$ cat src/rtl/step_profile_scheduler_if.sv
// Start/mode request in; pulse-generator period/enable and display status out.
// The scheduler side uses master; the requesting/consuming side uses slave.
interface step_profile_scheduler_if #(
    parameter int PW = 28
);
    logic          start;
    logic [1:0]    mode;
    logic [PW-1:0] half_period;
    logic          period_load;
    logic          gen_enable;
    logic [8:0]    sec_count;
    logic          done;
    logic          busy;

    modport master (
        input  start, mode,
        output half_period, period_load, gen_enable, sec_count, done, busy
    );

    modport slave (
        output start, mode,
        input  half_period, period_load, gen_enable, sec_count, done, busy
    );
endinterface

$ cat src/rtl/step_profile_scheduler.sv
// Picks pulse-generator half-period/enable from mode, stepping a 144 s pace profile in hybrid mode; start->enable 1 cycle.
// No backpressure: outputs are registered levels plus a one-cycle period_load strobe the generator must take.
module step_profile_scheduler #(
    parameter int SEC_CYCLES  = 100000000,
    parameter int PROFILE_LEN = 144,
    parameter int PW          = 28
) (
    input  logic                     clk,
    input  logic                     reset,
    step_profile_scheduler_if.master bus
);
    localparam int             PSW      = (SEC_CYCLES > 1) ? $clog2(SEC_CYCLES) : 1;
    localparam logic [PSW-1:0] PS_TC    = PSW'(SEC_CYCLES - 1);
    localparam logic [8:0]     SEC_LAST = 9'(PROFILE_LEN - 1);
    localparam logic [8:0]     SEC_END  = 9'(PROFILE_LEN);

    typedef enum logic [1:0] {IDLE, FIXED, PROFILE, DONE} state_t;

    state_t         state_q, state_n;
    logic [1:0]     mode_q, mode_n;
    logic [PSW-1:0] presc_q, presc_n;
    logic [8:0]     sec_q, sec_n;
    logic [PW-1:0]  hp_q, hp_n;
    logic           load_q, load_n;
    logic           en_q, en_n;
    logic           done_q, done_n;

    function automatic logic [PW-1:0] fixed_hp(input logic [1:0] m);
        case (m)
            2'd0:    return PW'(1520000);
            2'd1:    return PW'(775193);
            default: return PW'(389205);
        endcase
    endfunction

    function automatic logic [PW-1:0] profile_hp(input logic [8:0] s);
        logic [PW-1:0] v;
        if (s >= 9'd78)      v = PW'(401606);
        else if (s >= 9'd73) v = PW'(1449275);
        else if (s >= 9'd9)  v = PW'(719424);
        else begin
            case (s[3:0])
                4'd0:    v = PW'(2439024);
                4'd1:    v = PW'(1492537);
                4'd2:    v = PW'(751879);
                4'd3:    v = PW'(1818181);
                4'd4:    v = PW'(709219);
                4'd5:    v = PW'(1639344);
                4'd6:    v = PW'(2564102);
                4'd7:    v = PW'(1639344);
                default: v = PW'(1492537);
            endcase
        end
        return v;
    endfunction

    function automatic logic [PW-1:0] entry_hp(input logic [1:0] m);
        return (m == 2'd3) ? profile_hp(9'd0) : fixed_hp(m);
    endfunction

    always_comb begin
        state_n = state_q;
        mode_n  = mode_q;
        presc_n = presc_q;
        sec_n   = sec_q;
        hp_n    = hp_q;
        load_n  = 1'b0;
        en_n    = en_q;
        done_n  = done_q;

        // Stop dominates everything, including a pending terminal tick.
        if (!bus.start) begin
            state_n = IDLE;
            presc_n = '0;
            sec_n   = '0;
            hp_n    = '0;
            en_n    = 1'b0;
            done_n  = 1'b0;
        end else begin
            case (state_q)
                IDLE: begin
                    state_n = (bus.mode == 2'd3) ? PROFILE : FIXED;
                    mode_n  = bus.mode;
                    presc_n = '0;
                    sec_n   = '0;
                    hp_n    = entry_hp(bus.mode);
                    load_n  = 1'b1;
                    en_n    = 1'b1;
                    done_n  = 1'b0;
                end
                FIXED, PROFILE: begin
                    if (bus.mode != mode_q) begin
                        // Mode change restarts from second 0 and beats a coincident tick.
                        state_n = (bus.mode == 2'd3) ? PROFILE : FIXED;
                        mode_n  = bus.mode;
                        presc_n = '0;
                        sec_n   = '0;
                        hp_n    = entry_hp(bus.mode);
                        load_n  = 1'b1;
                        en_n    = 1'b1;
                    end else if (state_q == PROFILE) begin
                        if (presc_q == PS_TC) begin
                            presc_n = '0;
                            if (sec_q == SEC_LAST) begin
                                state_n = DONE;
                                sec_n   = SEC_END;
                                hp_n    = '0;
                                en_n    = 1'b0;
                                done_n  = 1'b1;
                            end else begin
                                sec_n  = sec_q + 9'd1;
                                hp_n   = profile_hp(sec_q + 9'd1);
                                load_n = (hp_n != hp_q);
                            end
                        end else begin
                            presc_n = presc_q + PSW'(1);
                        end
                    end
                end
                DONE: begin
                end
                default: state_n = IDLE;
            endcase
        end
    end

    always_ff @(posedge clk or negedge reset) begin
        if (!reset) begin
            state_q <= IDLE;
            mode_q  <= 2'd0;
            presc_q <= '0;
            sec_q   <= '0;
            hp_q    <= '0;
            load_q  <= 1'b0;
            en_q    <= 1'b0;
            done_q  <= 1'b0;
        end else begin
            state_q <= state_n;
            mode_q  <= mode_n;
            presc_q <= presc_n;
            sec_q   <= sec_n;
            hp_q    <= hp_n;
            load_q  <= load_n;
            en_q    <= en_n;
            done_q  <= done_n;
        end
    end

    assign bus.half_period = hp_q;
    assign bus.period_load = load_q;
    assign bus.gen_enable  = en_q;
    assign bus.sec_count   = sec_q;
    assign bus.done        = done_q;
    assign bus.busy        = (state_q == FIXED) || (state_q == PROFILE);
endmodule

$ cat src/flat_wrapper.sv
// flat-port wrapper written by rule: the top's interface ports become plain ports
module step_profile_scheduler_flat 
#(
    parameter int SEC_CYCLES  = 100000000,
    parameter int PROFILE_LEN = 144,
    parameter int PW          = 28
)
  (clk, reset, bus_start, bus_mode, bus_half_period, bus_period_load, bus_gen_enable, bus_sec_count, bus_done, bus_busy);
  step_profile_scheduler_if #(.PW(PW)) bus_i ();
  input  logic clk;
  input  logic reset;
  input wire logic [$bits(bus_i.start)-1:0] bus_start;
  input wire logic [$bits(bus_i.mode)-1:0] bus_mode;
  output wire logic [$bits(bus_i.half_period)-1:0] bus_half_period;
  output wire logic [$bits(bus_i.period_load)-1:0] bus_period_load;
  output wire logic [$bits(bus_i.gen_enable)-1:0] bus_gen_enable;
  output wire logic [$bits(bus_i.sec_count)-1:0] bus_sec_count;
  output wire logic [$bits(bus_i.done)-1:0] bus_done;
  output wire logic [$bits(bus_i.busy)-1:0] bus_busy;
  assign bus_i.start = bus_start;
  assign bus_i.mode = bus_mode;
  assign bus_half_period = bus_i.half_period;
  assign bus_period_load = bus_i.period_load;
  assign bus_gen_enable = bus_i.gen_enable;
  assign bus_sec_count = bus_i.sec_count;
  assign bus_done = bus_i.done;
  assign bus_busy = bus_i.busy;
  step_profile_scheduler #(.SEC_CYCLES(SEC_CYCLES), .PROFILE_LEN(PROFILE_LEN), .PW(PW)) u_core (.clk(clk), .reset(reset), .bus(bus_i));
endmodule
$ cat config.mk
export PLATFORM = asap7
export DESIGN_NAME = step_profile_scheduler_flat
export DESIGN_NICKNAME = d
export VERILOG_FILES = /design/src/rtl/step_profile_scheduler_if.sv /design/src/rtl/step_profile_scheduler.sv /design/src/flat_wrapper.sv
export SDC_FILE = /design/constraint.sdc
export NUM_CORES = 1
export LEC_CHECK = 0
export BUFFER_PORTS_ARGS = -buffer_cell BUFx3_ASAP7_75t_R
export CAP_MARGIN = 20
export CORE_MARGIN = 1
export CORE_UTILIZATION = 40
export CORNER = BC
export CTS_CLUSTER_SIZE = 30
export DETAILED_ROUTE_END_ITERATION = 10
export GPL_TIMING_DRIVEN = 0
export PLACE_DENSITY = 0.68
export SLEW_MARGIN = 20
export SYNTH_ARGS = -nofsm -noshare
export SYNTH_HDL_FRONTEND = slang
export SYNTH_SLANG_ARGS = --single-unit
$ cat constraint.sdc
# times in ps, capacitances in fF
create_clock -name clk -period 502 [get_ports clk]
set_clock_uncertainty 10 [all_clocks]
set_input_delay 50.2 -clock clk [delete_from_list [all_inputs] [get_ports clk]]
set_output_delay 50.2 -clock clk [all_outputs]
set_load 1 [all_outputs]
Yosys cells after proc, flatten, opt, wreduce, memory -nomap -nowiden
Memories as Yosys holds them, arrays and structs flattened.
Cells that the tools add are included.
Word-level totals
  register bits after elaboration: 71
  ROM bits: 176
  input bits: 5
  memories: 1
Operators by class
  add/sub/neg operators: 2
  $lt $le $gt $ge: 3
  equality and inequality tests: 17
  muxes and demuxes: 56
  reduce and logical (&&, ||, !) cells: 10
Memories
  (name not given): words 8, bits a word 22, rd ports 1, clocked after memory_dff 0, wr ports 0, line step_profile_scheduler.sv:42  | case (s[3:0])
Operator list (count)
  $mux W28: 15
  $mux W27: 4
  $pmux W28 S2: 1
  $pmux W27 S2: 1
  $mux W9: 5
  $pmux W21 S2: 1
  $ne A28 B28 Y1: 1
  $add A27 B1 Y27 const B: 1
  $eq A27 B27 Y1 const B: 1
  $mux W22: 1
  $ge A9 B7 Y1 const B: 2
  $pmux W9 S2: 1
  $mux W1: 15
  $mux W2: 7
  $ne A4 B2 Y1 const B: 3
  $add A9 B1 Y9 const B: 1
  $eq A9 B8 Y1 const B: 1
  $ge A9 B4 Y1 const B: 1
  $ne A3 B2 Y1 const B: 3
  $pmux W2 S2: 2
  $pmux W1 S2: 3
  $reduce_and A3 Y1: 2
  $reduce_and A5 Y1: 1
  $eq A2 B1 Y1 const B: 2
  11 further kinds: 13

Depth between registers and ports, before layout
Gate-level depths: netlist of the first run.
An unclocked memory read counts as a cell.
  depth in word-level cells: 19
  depth in mapped cells: 11
  mapped depth without buffers: 8

Worst setup path before layout of the first run
Ideal clock, no wire load.
  path type: register to register
  start point: register u_core.sec_q[4] (netlist: u_core.bus.sec_count[4])
  end point: register u_core.load_q (netlist: u_core.bus.period_load)
  library setup time: 5.5 ps
  arrival time: 278.8 ps
  data required time: 486.5 ps
  setup slack: 207.7 ps
  cell stages (with the launch flop): 12
  buffers on the path: 3
  cells stage by stage: DFFASRHQNx1 BUFx6f OR5x1 BUFx6f OAI22x1 OA21x2 BUFx6f OA21x2 XNOR2x2 OR3x4 OR4x1 OA31x2
On the way
  word-level cells in the longest chain between the ends: 18
  elaborated cells between the ends (all ways): 21
  classes of those cells: add/sub (1); order compare (3); eq/ne (2); mux (15)
Ends and longest elaborated chain
  from (decl): line step_profile_scheduler.sv:22  | logic [8:0] sec_q, sec_n;
  from (signal assigned): line step_profile_scheduler.sv:141  | sec_q <= sec_n;
  $add A9 B1 Y9: line step_profile_scheduler.sv:112  | hp_n = profile_hp(sec_q + 9'd1);
  $ge A9 B4 Y1: line step_profile_scheduler.sv:40  | else if (s >= 9'd9) v = PW'(719424);
  $mux W28: line step_profile_scheduler.sv:40
  $mux W28: line step_profile_scheduler.sv:39  | else if (s >= 9'd73) v = PW'(1449275);
  $mux W28: line step_profile_scheduler.sv:38  | if (s >= 9'd78) v = PW'(401606);
  $mux W28: line step_profile_scheduler.sv:104  | if (sec_q == SEC_LAST) begin
  $mux W28: line step_profile_scheduler.sv:102  | if (presc_q == PS_TC) begin
  $mux W28: line step_profile_scheduler.sv:101  | end else if (state_q == PROFILE) begin
  [... 3 more ...]
  $ne A28 B28 Y1: line step_profile_scheduler.sv:113  | load_n = (hp_n != hp_q);
  $mux W1 *: line step_profile_scheduler.sv:104
  $mux W1 *: line step_profile_scheduler.sv:102
  $mux W1 *: line step_profile_scheduler.sv:101
  $mux W1 *: line step_profile_scheduler.sv:92  | if (bus.mode != mode_q) begin
  $pmux W1 S2 *: line step_profile_scheduler.sv:80  | case (state_q)
  $mux W1 *: line step_profile_scheduler.sv:72  | if (!bus.start) begin
  named net u_core.load_n: line step_profile_scheduler.sv:24  | logic load_q, load_n;
  to (signal assigned): line step_profile_scheduler.sv:143  | load_q <= load_n;
  to (decl): line step_profile_scheduler.sv:24
Mark *: on every way through the listed nets, which the timed path passes. The rest lies on a longest branch. The select of a mux whose other input is x is not followed.
A chain may end at the register's enable or synchronous reset.

Worst setup path after layout of the first run
Ends and elaborated chain as after synthesis.

==> results of run 1 <==
-- power groups by stage --
stage	Clock (mW)	Combinational, mW	Sequential [mW]
finish	0.144	0.393	0.208
global route	0.152	0.410	0.210
CTS	0.146	0.393	0.208
detailed placement	0	0.393	0.211
global placement	0	0.390	0.211
floorplan	0	0.300	0.208
-- final cells by class --
cell class,instances,area [um^2],share of cell area
multi-input cells,325,35.44,0.4668
flip-flops and latches,65,24.64,0.3245
repair buffers,36,3.149,0.04147
tie cells,71,3.106,0.04090
plain buffers,35,3.091,0.04071
well taps,94,2.741,0.03610
inverters,47,2.085,0.02746
clock buffers,10,1.094,0.01440
clock inverters,6,0.5832,0.007680
-- routing by layer --
| layer | wire length (um) | share of wire | track usage |
|---|---|---|---|
| M5 | 53 | 0.036 | 0.02978 |
| M7 | 0 | 0 | 0 |
| M2 | 531 | 0.36 | 0.1871 |
| M4 | 134 | 0.091 | 0.01846 |
| M3 | 749 | 0.51 | 0.1754 |
| M6 | 0 | 0 | 0 |
-- worst max-delay path: cells and delay by family (launching register included) --
| family | cells | cell delay, ps |
|---|---|---|
| AND/OR/NAND/NOR | 3 | 91 |
| flip-flops | 1 | 44 |
| XOR/XNOR | 1 | 25 |
| AO/OA/AOI/OAI | 4 | 80 |
| buffers and inverters | 3 | 53 |
-- sequential cells by signal, summed over array words and instances, names as in the netlist --
name / cells
u_core.bus.done: 1
u_core.bus.period_load: 1
u_core.state_q: 2
u_core.bus.gen_enable: 1
u_core.bus.sec_count: 9
u_core.presc_q: 27
u_core.bus.half_period: 22
u_core.mode_q: 2
-- cells in the final DEF, fill, tap and decap left out, types with 7 or more instances in the layout --
cell / n
AND2x2: 19
AND3x1: 23
AND4x1: 7
AO21x1: 45
AO221x1: 7
AO22x1: 10
AO32x1: 11
AOI21x1: 9
BUFx2: 26
BUFx3: 38
BUFx4: 9
DFFASRHQNx1: 65
INVx1: 45
NAND2x1: 23
NOR2x1: 21
OA211x2: 13
OA21x2: 11
OAI21x1: 17
OR2x2: 14
OR3x1: 19
OR4x1: 10
TIEHIx1: 65
XNOR2x1: 8
XNOR2x2: 16
XOR2x2: 8
-- kinds of logic after synthesis --
family	after synthesis	synth area share
other	2	0.001339
DFF	65	0.3771
buffers and inverters	82	0.07921
adders and majority gates	1	0.002008
and+or+nand+nor	160	0.2340
AOI/OAI and AO/OA	132	0.2260
xor gates and xnor gates	32	0.08032
-- per-stage QoR --
stage,area [um^2],setup slack (ps),power [mW]
after detailed placement,74.26,189.5,0.6040
after CTS,75.93,192.8,0.7470
after global placement,74.26,190.7,0.6005
final,75.93,192.2,0.7446
after global routing,75.93,183.9,0.7711
after floorplan,68.37,207.7,0.5084
-- how the worst max path moves through the flow --
stage	cells after the start	startpoint	to
6_report	11	u_core.bus.sec_count[4]	u_core.bus.period_load
5_1_grt	10	u_core.bus.sec_count[4]	u_core.bus.period_load
4_1_cts	11	u_core.bus.sec_count[4]	u_core.bus.period_load
3_5_place_dp	9	bus_mode[1]	u_core.bus.half_period[19]
3_3_place_gp	10	bus_mode[1]	u_core.bus.sec_count[5]
2_1_floorplan	11	u_core.bus.sec_count[4]	u_core.bus.period_load
==> impl_results.md, run 1 <==
- Status: finished, final reports clean
- Arrival @ worst endpoint: 345 ps
- I/O Buffers: 36
- Clock transition at path regs: 19 ps
- Synthesized area: 65.35 um^2
- Max IR drop VDD: 2.327 mV
- Die Y: 14.78 um
- # nets final: 595
- Slew headroom: 0.4466
- GRT Util Overall: 0.08436
- Clk Latency, worst-skew pair: 49 ps
- Postcts setup bufs: 0
- Clk buf depth: 2
- Root buf cell: BUFx4
- Peak Freq: 3.228 GHz
- N_diodes: 0
- Ys Warns: 1
- CP Launch Type: register
- Die area: 218.5 um^2
- Final core utilization: 0.4695
- Critical path, cell by cell: BUFx6f > OR5x1 > BUFx6f > OAI22x1 > OA21x2 > BUFx6f > OA21x2 > XNOR2x2 > OR3x4 > OR4x1 > OA31x2
- FF-to-FF End: u_core.bus.period_load
- Worst setup EP type: register
- WL per Instance: 2.131 um
- Vias: 4971
- Initial Util: 0.4041
- Vias in the first global route: 4529
- Area delta synth->final: 16.20%
- Routed Antenna Nets: 0
- R2R Path Start: u_core.bus.sec_count[4]
- R2R setup slack: 192 ps
- Crit-path slowest cell: DFFASRHQNx1
- Fill cells: 867
- CP Data Required Time: 537 ps
- Pin count of the biggest net entering global routing: 66
- CP max FO: 10
- Core Area: 161.7 um^2
- Endpoints failing setup: 0
- Post-synthesis sequential area ratio: 0.3771
- Power density cells: 9806 nW/um^2
- Resized Gates After CTS: 0
- Async set-or-reset flop fraction in the synthesized netlist: 1.000
- Share of the synthesized area in the top cell type: 0.3771
- Net switching fraction of the power: 0.4114
- Hold slack final: 4.693 ps
- Pint: 0.4382 mW
- Yosys reg bits: 65
- CP max stage delay: 44 ps
- CTS buffer count: 9
- Gr ovfl total: 0
- Routability cong.: 0.5867
- Slew Viols, Final: 0
- Post-synthesis cell count: 474
- RSZ-0062 raised after global routing: false
- Most common cell in the netlist: DFFASRHQNx1
- Clk pwr share: 0.193
- Router iterations before antenna repair: 4
- Number of remaining DRC errors: 0
- IO Pins: 46
- Crit path top cell by count: BUFx6f
- Final period util: 0.6171
- First-pass GRT wire length: 2283 um
- Die width: 14.78 um
- Top post-synthesis cells by area: DFFASRHQNx1, AO21x1, XNOR2x2, AND3x1, NAND2x1
- Clock sinks: 65
- Via/cell ratio: 7.215
- Hold Path Class: input port to asynchronous set/reset pin
- Htree depth: 3
- First DRT Iteration DRCs: 171
- Worst reg2reg path depth: 11
- Post-synth top cells: DFFASRHQNx1, AO21x1, INVx1
- Max-Cap Viols: 0
- Largest area contributor in the netlist: DFFASRHQNx1
- Routed WL: 1468 um
- P_leak: 42.24 nW
- Logic pwr share: 0.528
- Syn Area/Cell: 0.1379 um^2
- Cells after DPL: 673
- CTS Hold Bufs: 0
- Layout cell share with drive strength beyond 1: 0.3109
- Library cells used by synthesis: 48
- Dpl hpwl: 1106 um
- Worst Tran Pin Value: 177.1 ps
- Final hold violations: 0
- TritonCTS clock tree: built
- Switch Pwr: 0.3064 mW
- Critical path class: register to register
- Post-synth top flop: DFFASRHQNx1
- Sequential share of power: 0.279
- Setup TNS: 0 ps
- Row cnt: 47
- Post-Layout Cell Count: 689
- Period minus WS final: 309.8 ps
(Power assumes the default switching activity.)
==> inputs of run 2 (changes only) <==
--- a/config.mk
+++ b/config.mk
@@ -5,6 +5,7 @@
 export SDC_FILE = /design/constraint.sdc
 export NUM_CORES = 1
 export LEC_CHECK = 0
+export ABC_AREA = 1
 export BUFFER_PORTS_ARGS = -buffer_cell BUFx3_ASAP7_75t_R
 export CAP_MARGIN = 20
 export CORE_MARGIN = 1
@@ -13,7 +14,7 @@
 export CTS_CLUSTER_SIZE = 30
 export DETAILED_ROUTE_END_ITERATION = 10
 export GPL_TIMING_DRIVEN = 0
-export PLACE_DENSITY = 0.68
+export PLACE_DENSITY = 0.7
 export SLEW_MARGIN = 20
 export SYNTH_ARGS = -nofsm -noshare
 export SYNTH_HDL_FRONTEND = slang
==> constraint.sdc (replaced) <==
# times in ps, capacitances in fF
create_clock -name clk -period 270 [get_ports clk]
set_clock_uncertainty 10 [all_clocks]
set_input_delay 27 -clock clk [delete_from_list [all_inputs] [get_ports clk]]
set_output_delay 27 -clock clk [all_outputs]
set_load 1 [all_outputs]
==> run 2 against run 1 <==
Net effect:
- the flow now finishes with violations (negative hold slack, negative setup slack)
- synthesized cell count rose by 23%
- largest power group unchanged
- design area rose by 21%
- worst hold slack got worse by 9.8 ps
- worst setup slack got worse by 230 ps
- sequential power rose by 85%
- sequential cell count did not move
- highest routed layer unchanged
==> impl_results.md, run 2 <==
- Status: finished, violations left
- Failing checks: negative hold slack, negative setup slack
- Post-synthesis cell count: 583 (+23%)
- Sequential share of power: 0.255 (-0.024)
- GRT Util Overall: 0.08879 (+0.004421)
- Vias: 5724 (+15%)
- CP Data Required Time: 295 ps (-242 ps)
- Row cnt: 49 (+4.3%)
- Gr ovfl total: 0 (unchanged)
- Clk pwr share: 0.178 (-0.015)
- Endpoints failing setup: 8 (+8)
- Synthesized area: 72.70 um^2 (+11%)
- Pint: 0.8615 mW (+97%)
- Routed Antenna Nets: 0 (unchanged)
- Slew headroom: 0.3678 (-0.07878)
- Post-synth top cells: INVx1, NAND2x1, DFFASRHQNx1
- Core Area: 177.9 um^2 (+10%)
- Worst Tran Pin Value: 202.3 ps (+25.21 ps)
- Peak Freq: 3.202 GHz (-0.80%)
- Critical path class: register to register
- CP max FO: 6 (-4)
- Largest area contributor in the netlist: DFFASRHQNx1
- Yosys reg bits: 65 (unchanged)
- Multi-input gate area: 43.07 um^2 (+22%)
- Post-synth top flop: DFFASRHQNx1
- Pin count of the biggest net entering global routing: 66 (unchanged)
- Arrival @ worst endpoint: 337 ps (-7 ps)
- Cell Area, Placed: 82.17 um^2 (+11%)
- Final hold violations: 12 (+12)
- Area delta synth->final: 26.88%
- I/O Buffers: 37 (+2.8%)
- Adder-cell share of the synthesized area: 0 (-0.002008)
- Clk Latency, worst-skew pair: 47 ps (about the same)
- Routed WL: 1733 um (+18%)
- Period minus WS final: 312.3 ps (+2.485 ps)
- Largest family of logic cells by synthesized area: simple AND/OR/NAND/NOR gates
- Logic pwr share: 0.567 (+0.039)
- Final setup margin: -42.26 ps (-234.5 ps)
- Fill cells: 903 (+4.2%)
- TritonCTS clock tree: built
- Number of remaining DRC errors: 0 (unchanged)
- IO Pins: 46 (unchanged)
- CTS buffer count: 9 (unchanged)
- WL per Instance: 1.994 um (-6.4%)
- Routability cong.: 0.6006 (+2.4%)
- Post-synthesis compound-gate area fraction: 0.2020 (-0.02405)
- First-pass GRT wire length: 2743 um (+20%)
- Power density cells: 16340 nW/um^2 (+67%)
- Die Y: 15.48 um (+4.7%)
- R2R setup slack: -42 ps (-234 ps)
- P_leak: 56.36 nW (+33%)
- Async set-or-reset flop fraction in the synthesized netlist: 1.000 (unchanged)
- Ys Warns: 1 (unchanged)
- Root buf cell: BUFx4
- Top post-synthesis cells by area: DFFASRHQNx1, NAND2x1, NOR2x1, INVx1, AO21x1
- Hold Path Class: input port to asynchronous set/reset pin
- Worst setup EP type: register
- R2R Path Start: u_core.bus.sec_count[0]
- Die width: 15.48 um (+4.7%)
- Cell area after layout: 92.23 um^2 (+21%)
- Clock transition at path regs: 17 ps (-3 ps)
- XOR/XNOR share of the synthesized area: 0.02206 (-0.05826)
- Max IR drop VDD: 4.529 mV (+95%)
- Most common cell after layout, fill and taps aside: BUFx3
- Clk buf depth: 2 (unchanged)
- Slew Viols, Final: 0 (unchanged)
- Crit. Startpoint: u_core.bus.sec_count[0]
- Final period util: 1.157 (+0.5394)
- N_diodes: 0 (unchanged)
- Layout cell share with drive strength beyond 1: 0.3191 (+0.008142)
- Via/cell ratio: 6.587 (-8.7%)
- Die area: 239.7 um^2 (+9.7%)
- Sequential Area: 24.64 um^2 (unchanged)
- Most common cell in the netlist: INVx1
- # nets final: 772 (+30%)
- Max reg flops: 27 (unchanged)
- Clock sinks: 65 (unchanged)
- Initial Util: 0.4087 (+0.004576)
- Post-synthesis simple-gate area fraction: 0.3414 (+0.1073)
- Library cells used by synthesis: 38 (-21%)
- Htree depth: 3 (unchanged)
- RSZ-0062 raised after global routing: true
- Vias in the first global route: 5391 (+19%)
- Top reg by flops: u_core.presc_q
- Post-synthesis sequential area ratio: 0.3389 (-0.03811)
- Max-Cap Viols: 0 (unchanged)
- Syn Area/Cell: 0.1247 um^2 (-9.6%)
- First DRT Iteration DRCs: 114 (-33%)
- Hold slack final: -5.124 ps (-9.817 ps)
- Share of the synthesized area in the top cell type: 0.3389 (-0.03811)
- Net switching fraction of the power: 0.4284 (+0.01695)
- Switch Pwr: 0.6457 mW (+110%)
- Dpl hpwl: 1234 um (+12%)
- Most frequent cells in the layout: BUFx3, INVx1, NAND2x1
- Router iterations before antenna repair: 3 (-1)
- CP Launch Type: register
[run 2: changes by cell type in the layout (fill, tap and decap cells not counted), sizes merged, moves of 12 or more]
cell	change
OR2	-12
BUF	+61
OA211	-12
INV	+51
XNOR2	-22
NOR2	+42
NAND2	+62
OR3	-20
[run 2: kinds of logic after synthesis]
logic type      count (synthesis)
flops                          65
xor+xnor                       10
other cells                     2
simple gates                  245
buf+inv                       128
compound gates                133
[run 2: what timing repair did]
| action | in CTS | in global routing |
|---|---|---|
| cloned | 4 | 1 |
| hold endpoints to repair | 16 | 0 |
| pin swaps | 24 | 22 |
| setup endpoints to repair | 55 | 52 |
| hold buffers | 4 | 0 |
| gates resized for setup | 49 | 19 |
| setup buffers | 35 | 24 |
[run 2: worst paths after layout]
check,end,cells past startpoint
max in group asynchronous,u_core.presc_q[6],2
min in group clk,u_core.mode_q[1],3
worst max-delay path,u_core.bus.period_load,16
worst min-delay path,u_core.bus.half_period[5],2
worst max register to register,u_core.bus.period_load,16
worst min register to register,u_core.presc_q[21],1
[run 2: power by group through the flow]
stage | logic [mW] | clock network (mW) | registers [mW]
2_1_floorplan | 0.589 | 0 | 0.386
3_3_place_gp | 0.756 | 0 | 0.391
3_5_place_dp | 0.760 | 0 | 0.392
4_1_cts | 0.810 | 0.272 | 0.384
5_1_grt | 0.893 | 0.285 | 0.388
6_report | 0.854 | 0.269 | 0.384
[run 2: area by class of cell]
type                            instances  share of cell area
Inverter                              102             0.05201
Buffer                                 26             0.03114
Multi-Input combinational cell        389              0.4670
Tap cell                               98             0.03098
Clock inverter                          2            0.001581
Tie cell                               71             0.03367
Sequential cell                        65              0.2672
Clock buffer                           13             0.01597
Timing Repair Buffer                  103              0.1005
[run 2: worst max-delay path: stages (launching register included)]
cell	delay, ps
DFFASRHQNx1	43
BUFx6f	16
NOR2x2	16
AND2x4	21
NAND2x2	12
NOR2x1	10
OAI21x1	27
NOR2x2	24
BUFx6f	21
BUFx6f	15
AOI211x1	12
AOI21x1	11
NAND2x1	12
NOR2x1	11
NAND2x1	10
NOR3x1	13
OAI21x1	10
[run 2: through the flow]
stage          setup slack (ps)  setup TNS [ps]  total power [mW]    util  cells
6_report                 -42.26          -109.1             1.507  0.5185    869
5_1_grt                  -53.26          -193.5             1.566  0.5185    869
3_5_place_dp             -80.36           -1514             1.152  0.4619    787
2_1_floorplan            -47.07          -170.9            0.9756       -    652
4_1_cts                  -39.67          -88.83             1.466  0.5032    845
3_3_place_gp             -76.28           -1492             1.147  0.4619    787
[run 2: routing by layer]
metal,global-route usage,vias to the layer above,wire length [um]
M1,-,2206,-
M2,0.1985,3142,606
M3,0.1886,330,890
M4,0.01591,46,176
M5,0.02767,0,59
M6,0,0,0
M7,0,-,0
==> inputs of run 3 (changes only) <==
--- a/config.mk
+++ b/config.mk
@@ -19,3 +19,4 @@
 export SYNTH_ARGS = -nofsm -noshare
 export SYNTH_HDL_FRONTEND = slang
 export SYNTH_SLANG_ARGS = --single-unit
+export TNS_END_PERCENT = 100
==> constraint.sdc (replaced) <==
# times in ps, capacitances in fF
create_clock -name clk -period 250 [get_ports clk]
set_clock_uncertainty 10 [all_clocks]
set_input_delay 25 -clock clk [delete_from_list [all_inputs] [get_ports clk]]
set_output_delay 25 -clock clk [all_outputs]
set_load 1 [all_outputs]
==> run 3 against run 2 <==
Net effect:
- the run still ends with negative hold slack, negative setup slack unresolved
- worst hold slack got worse by 17 ps
- utilization increased by 2.7 points
- sequential power increased by 7.8%
- largest power group unchanged
==> impl_results.md, run 3 (synthesis results as in run 2) <==
- Die area: 239.7 um^2 (unchanged)
- CP max FO: 6 (unchanged)
- Most common cell after layout, fill and taps aside: BUFx3
- Clk buf depth: 2 (unchanged)
- CP Launch Type: register
- Final period util: 1.273 (+0.1162)
- Row cnt: 49 (unchanged)
- Slew Viols, Final: 0 (unchanged)
- Die Y: 15.48 um (unchanged)
- P_leak: 63.08 nW (+12%)
- Die width: 15.48 um (unchanged)
- Status: finished, violations left
- Sequential share of power: 0.240 (-0.015)
- Number of remaining DRC errors: 0 (unchanged)
- Hold slack final: -21.91 ps (-16.78 ps)
- Clk pwr share: 0.181 (+0.003)
- Clk Latency, worst-skew pair: 48 ps (about the same)
- Vias in the first global route: 5544 (+2.8%)
- Place WS: -97.55 ps (-17.19 ps)
- Worst setup EP type: register
- Area delta synth->final: 33.43%
- RSZ-0062 raised after global routing: true
- CP Data Required Time: 274 ps (-21 ps)
- TritonCTS clock tree: built
- Hold Path Class: input port to asynchronous set/reset pin
- Gr ovfl total: 0 (unchanged)
- Setup TNS: -621.3 ps (-512.2 ps)
- I/O Buffers: 37 (unchanged)
- Final setup margin: -68.18 ps (-25.92 ps)
- Arrival @ worst endpoint: 342 ps (+5 ps)
- Most frequent cells in the layout: BUFx3, INVx1, DFFASRHQNx1, TIEHIx1, NAND2x1
- N_diodes: 0 (unchanged)
- Routed WL: 1813 um (+4.6%)
- Endpoints failing setup: 46 (+38)
- First DRT Iteration DRCs: 115 (+0.88%)
- Switch Pwr: 0.7276 mW (+13%)
- IO Pins: 46 (unchanged)
- Slew headroom: 0.1801 (-0.1877)
- Critical path class: register to register
- Routability cong.: 0.5853 (-2.5%)
- Power density cells: 17780 nW/um^2 (+8.8%)
- Max IR drop VDD: 6.923 mV (+53%)
- GRT Util Overall: 0.08984 (+0.001054)
- Final hold violations: 7 (-5)
- Initial Util: 0.4087 (unchanged)
- WL per Instance: 2.019 um (+1.2%)
- Root buf cell: BUFx4
- Failing checks: negative hold slack, negative setup slack
- First-pass GRT wire length: 2797 um (+2.0%)
- # nets final: 800 (+3.6%)
- Period minus WS final: 318.2 ps (+5.923 ps)
- Net switching fraction of the power: 0.4218 (-0.006543)
- Worst Tran Pin Value: 262.4 ps (+60.07 ps)
- Routed Antenna Nets: 0 (unchanged)
- CTS buffer count: 9 (unchanged)
- Pin count of the biggest net entering global routing: 66 (unchanged)
- Via/cell ratio: 6.872 (+4.3%)
- Core Area: 177.9 um^2 (unchanged)
- Clock sinks: 65 (unchanged)
- Top reg by flops: u_core.presc_q
- Router iterations before antenna repair: 4 (+1)
- Clock transition at path regs: 17 ps (about the same)
- Pint: 0.9972 mW (+16%)
- Logic pwr share: 0.579 (+0.012)
- Vias: 6171 (+7.8%)
- Max-Cap Viols: 0 (unchanged)
- Peak Freq: 3.143 GHz (-1.9%)
- Layout cell share with drive strength beyond 1: 0.3575 (+0.03843)
- Max reg flops: 27 (unchanged)
- Dpl hpwl: 1229 um (-0.41%)
- Htree depth: 3 (unchanged)
## run 3: cell type report
class,instances,area (um^2)
clock inverter,3,0.2624
clock buffer,13,1.531
inverter,102,4.782
sequential,65,24.64
buffer,26,3.310
timing repair buffer,132,12.85
multi-input combinational,388,43.67
tap,98,2.858
tie,71,3.106
fill,870,80.89
## run 3: critical path, cell delays in order, from the launching register on
cell,delay (ps)
DFFASRHQNx1,44
BUFx6f,16
NOR2x2,15
AND2x4,22
NAND2x2,14
NOR2x1,11
OAI21x1,20
BUFx6f,18
NOR2x2,15
BUFx6f,20
NAND2x2,11
AO21x1,17
AOI21x1,9
NAND2x1,12
NOR2x1,9
NAND2x1,11
NOR3x1,13
OAI21x1,10
## run 3: what timing repair did
action / in CTS / in global routing
pin swaps: 34 / 31
resized for setup: 59 / 29
endpoints found under the hold margin: 43 / 0
cloned: 3 / 3
hold buffers: 6 / 0
setup endpoints to repair: 58 / 59
setup buffers: 56 / 28
## run 3: final timing paths
kind | startpoint | slack [ps] | cells after the start | endpoint
worst max-delay path | u_core.bus.sec_count[2] | -68 | 17 | u_core.bus.period_load
worst min-delay path | reset | -22 | 2 | u_core.bus.half_period[10]
worst max register to register | u_core.bus.sec_count[2] | -68 | 17 | u_core.bus.period_load
worst min register to register | u_core.presc_q[21] | 29 | 1 | u_core.presc_q[21]
max in group asynchronous | reset | 164 | 2 | u_core.mode_q[0]
min in group clk | bus_mode[0] | 5 | 3 | u_core.mode_q[0]
## run 3: power by group through the flow
stage / Combinational (mW) / Sequential (mW) / Clock, mW
final: 0.999 / 0.414 / 0.312
after global routing: 1.04 / 0.418 / 0.323
after CTS: 0.935 / 0.414 / 0.314
after detailed placement: 0.836 / 0.423 / 0
after global placement: 0.831 / 0.422 / 0
after floorplan: 0.651 / 0.417 / 0
## run 3: per-stage QoR
step	power [mW]	hold WS, ps	cell area [um^2]	utilization	cells
after global placement	1.253	29.13	82.92	0.4661	787
after detailed placement	1.259	29.75	82.92	0.4661	787
after global routing	1.780	3.080	97.00	0.5453	898
after CTS	1.664	3.440	93.11	0.5234	868
after floorplan	1.068	-1.904	76.82	-	652
final	1.725	-21.91	97.00	0.5453	898
## run 3: routing by layer
| metal | share of wire | global-route usage | wire, um |
|---|---|---|---|
| M2 | 0.34 | 0.1960 | 620 |
| M3 | 0.53 | 0.1974 | 966 |
| M4 | 0.10 | 0.02256 | 185 |
| M5 | 0.023 | 0.01788 | 41 |
| M6 | 0 | 0 | 0 |
| M7 | 0 | 0 | 0 |
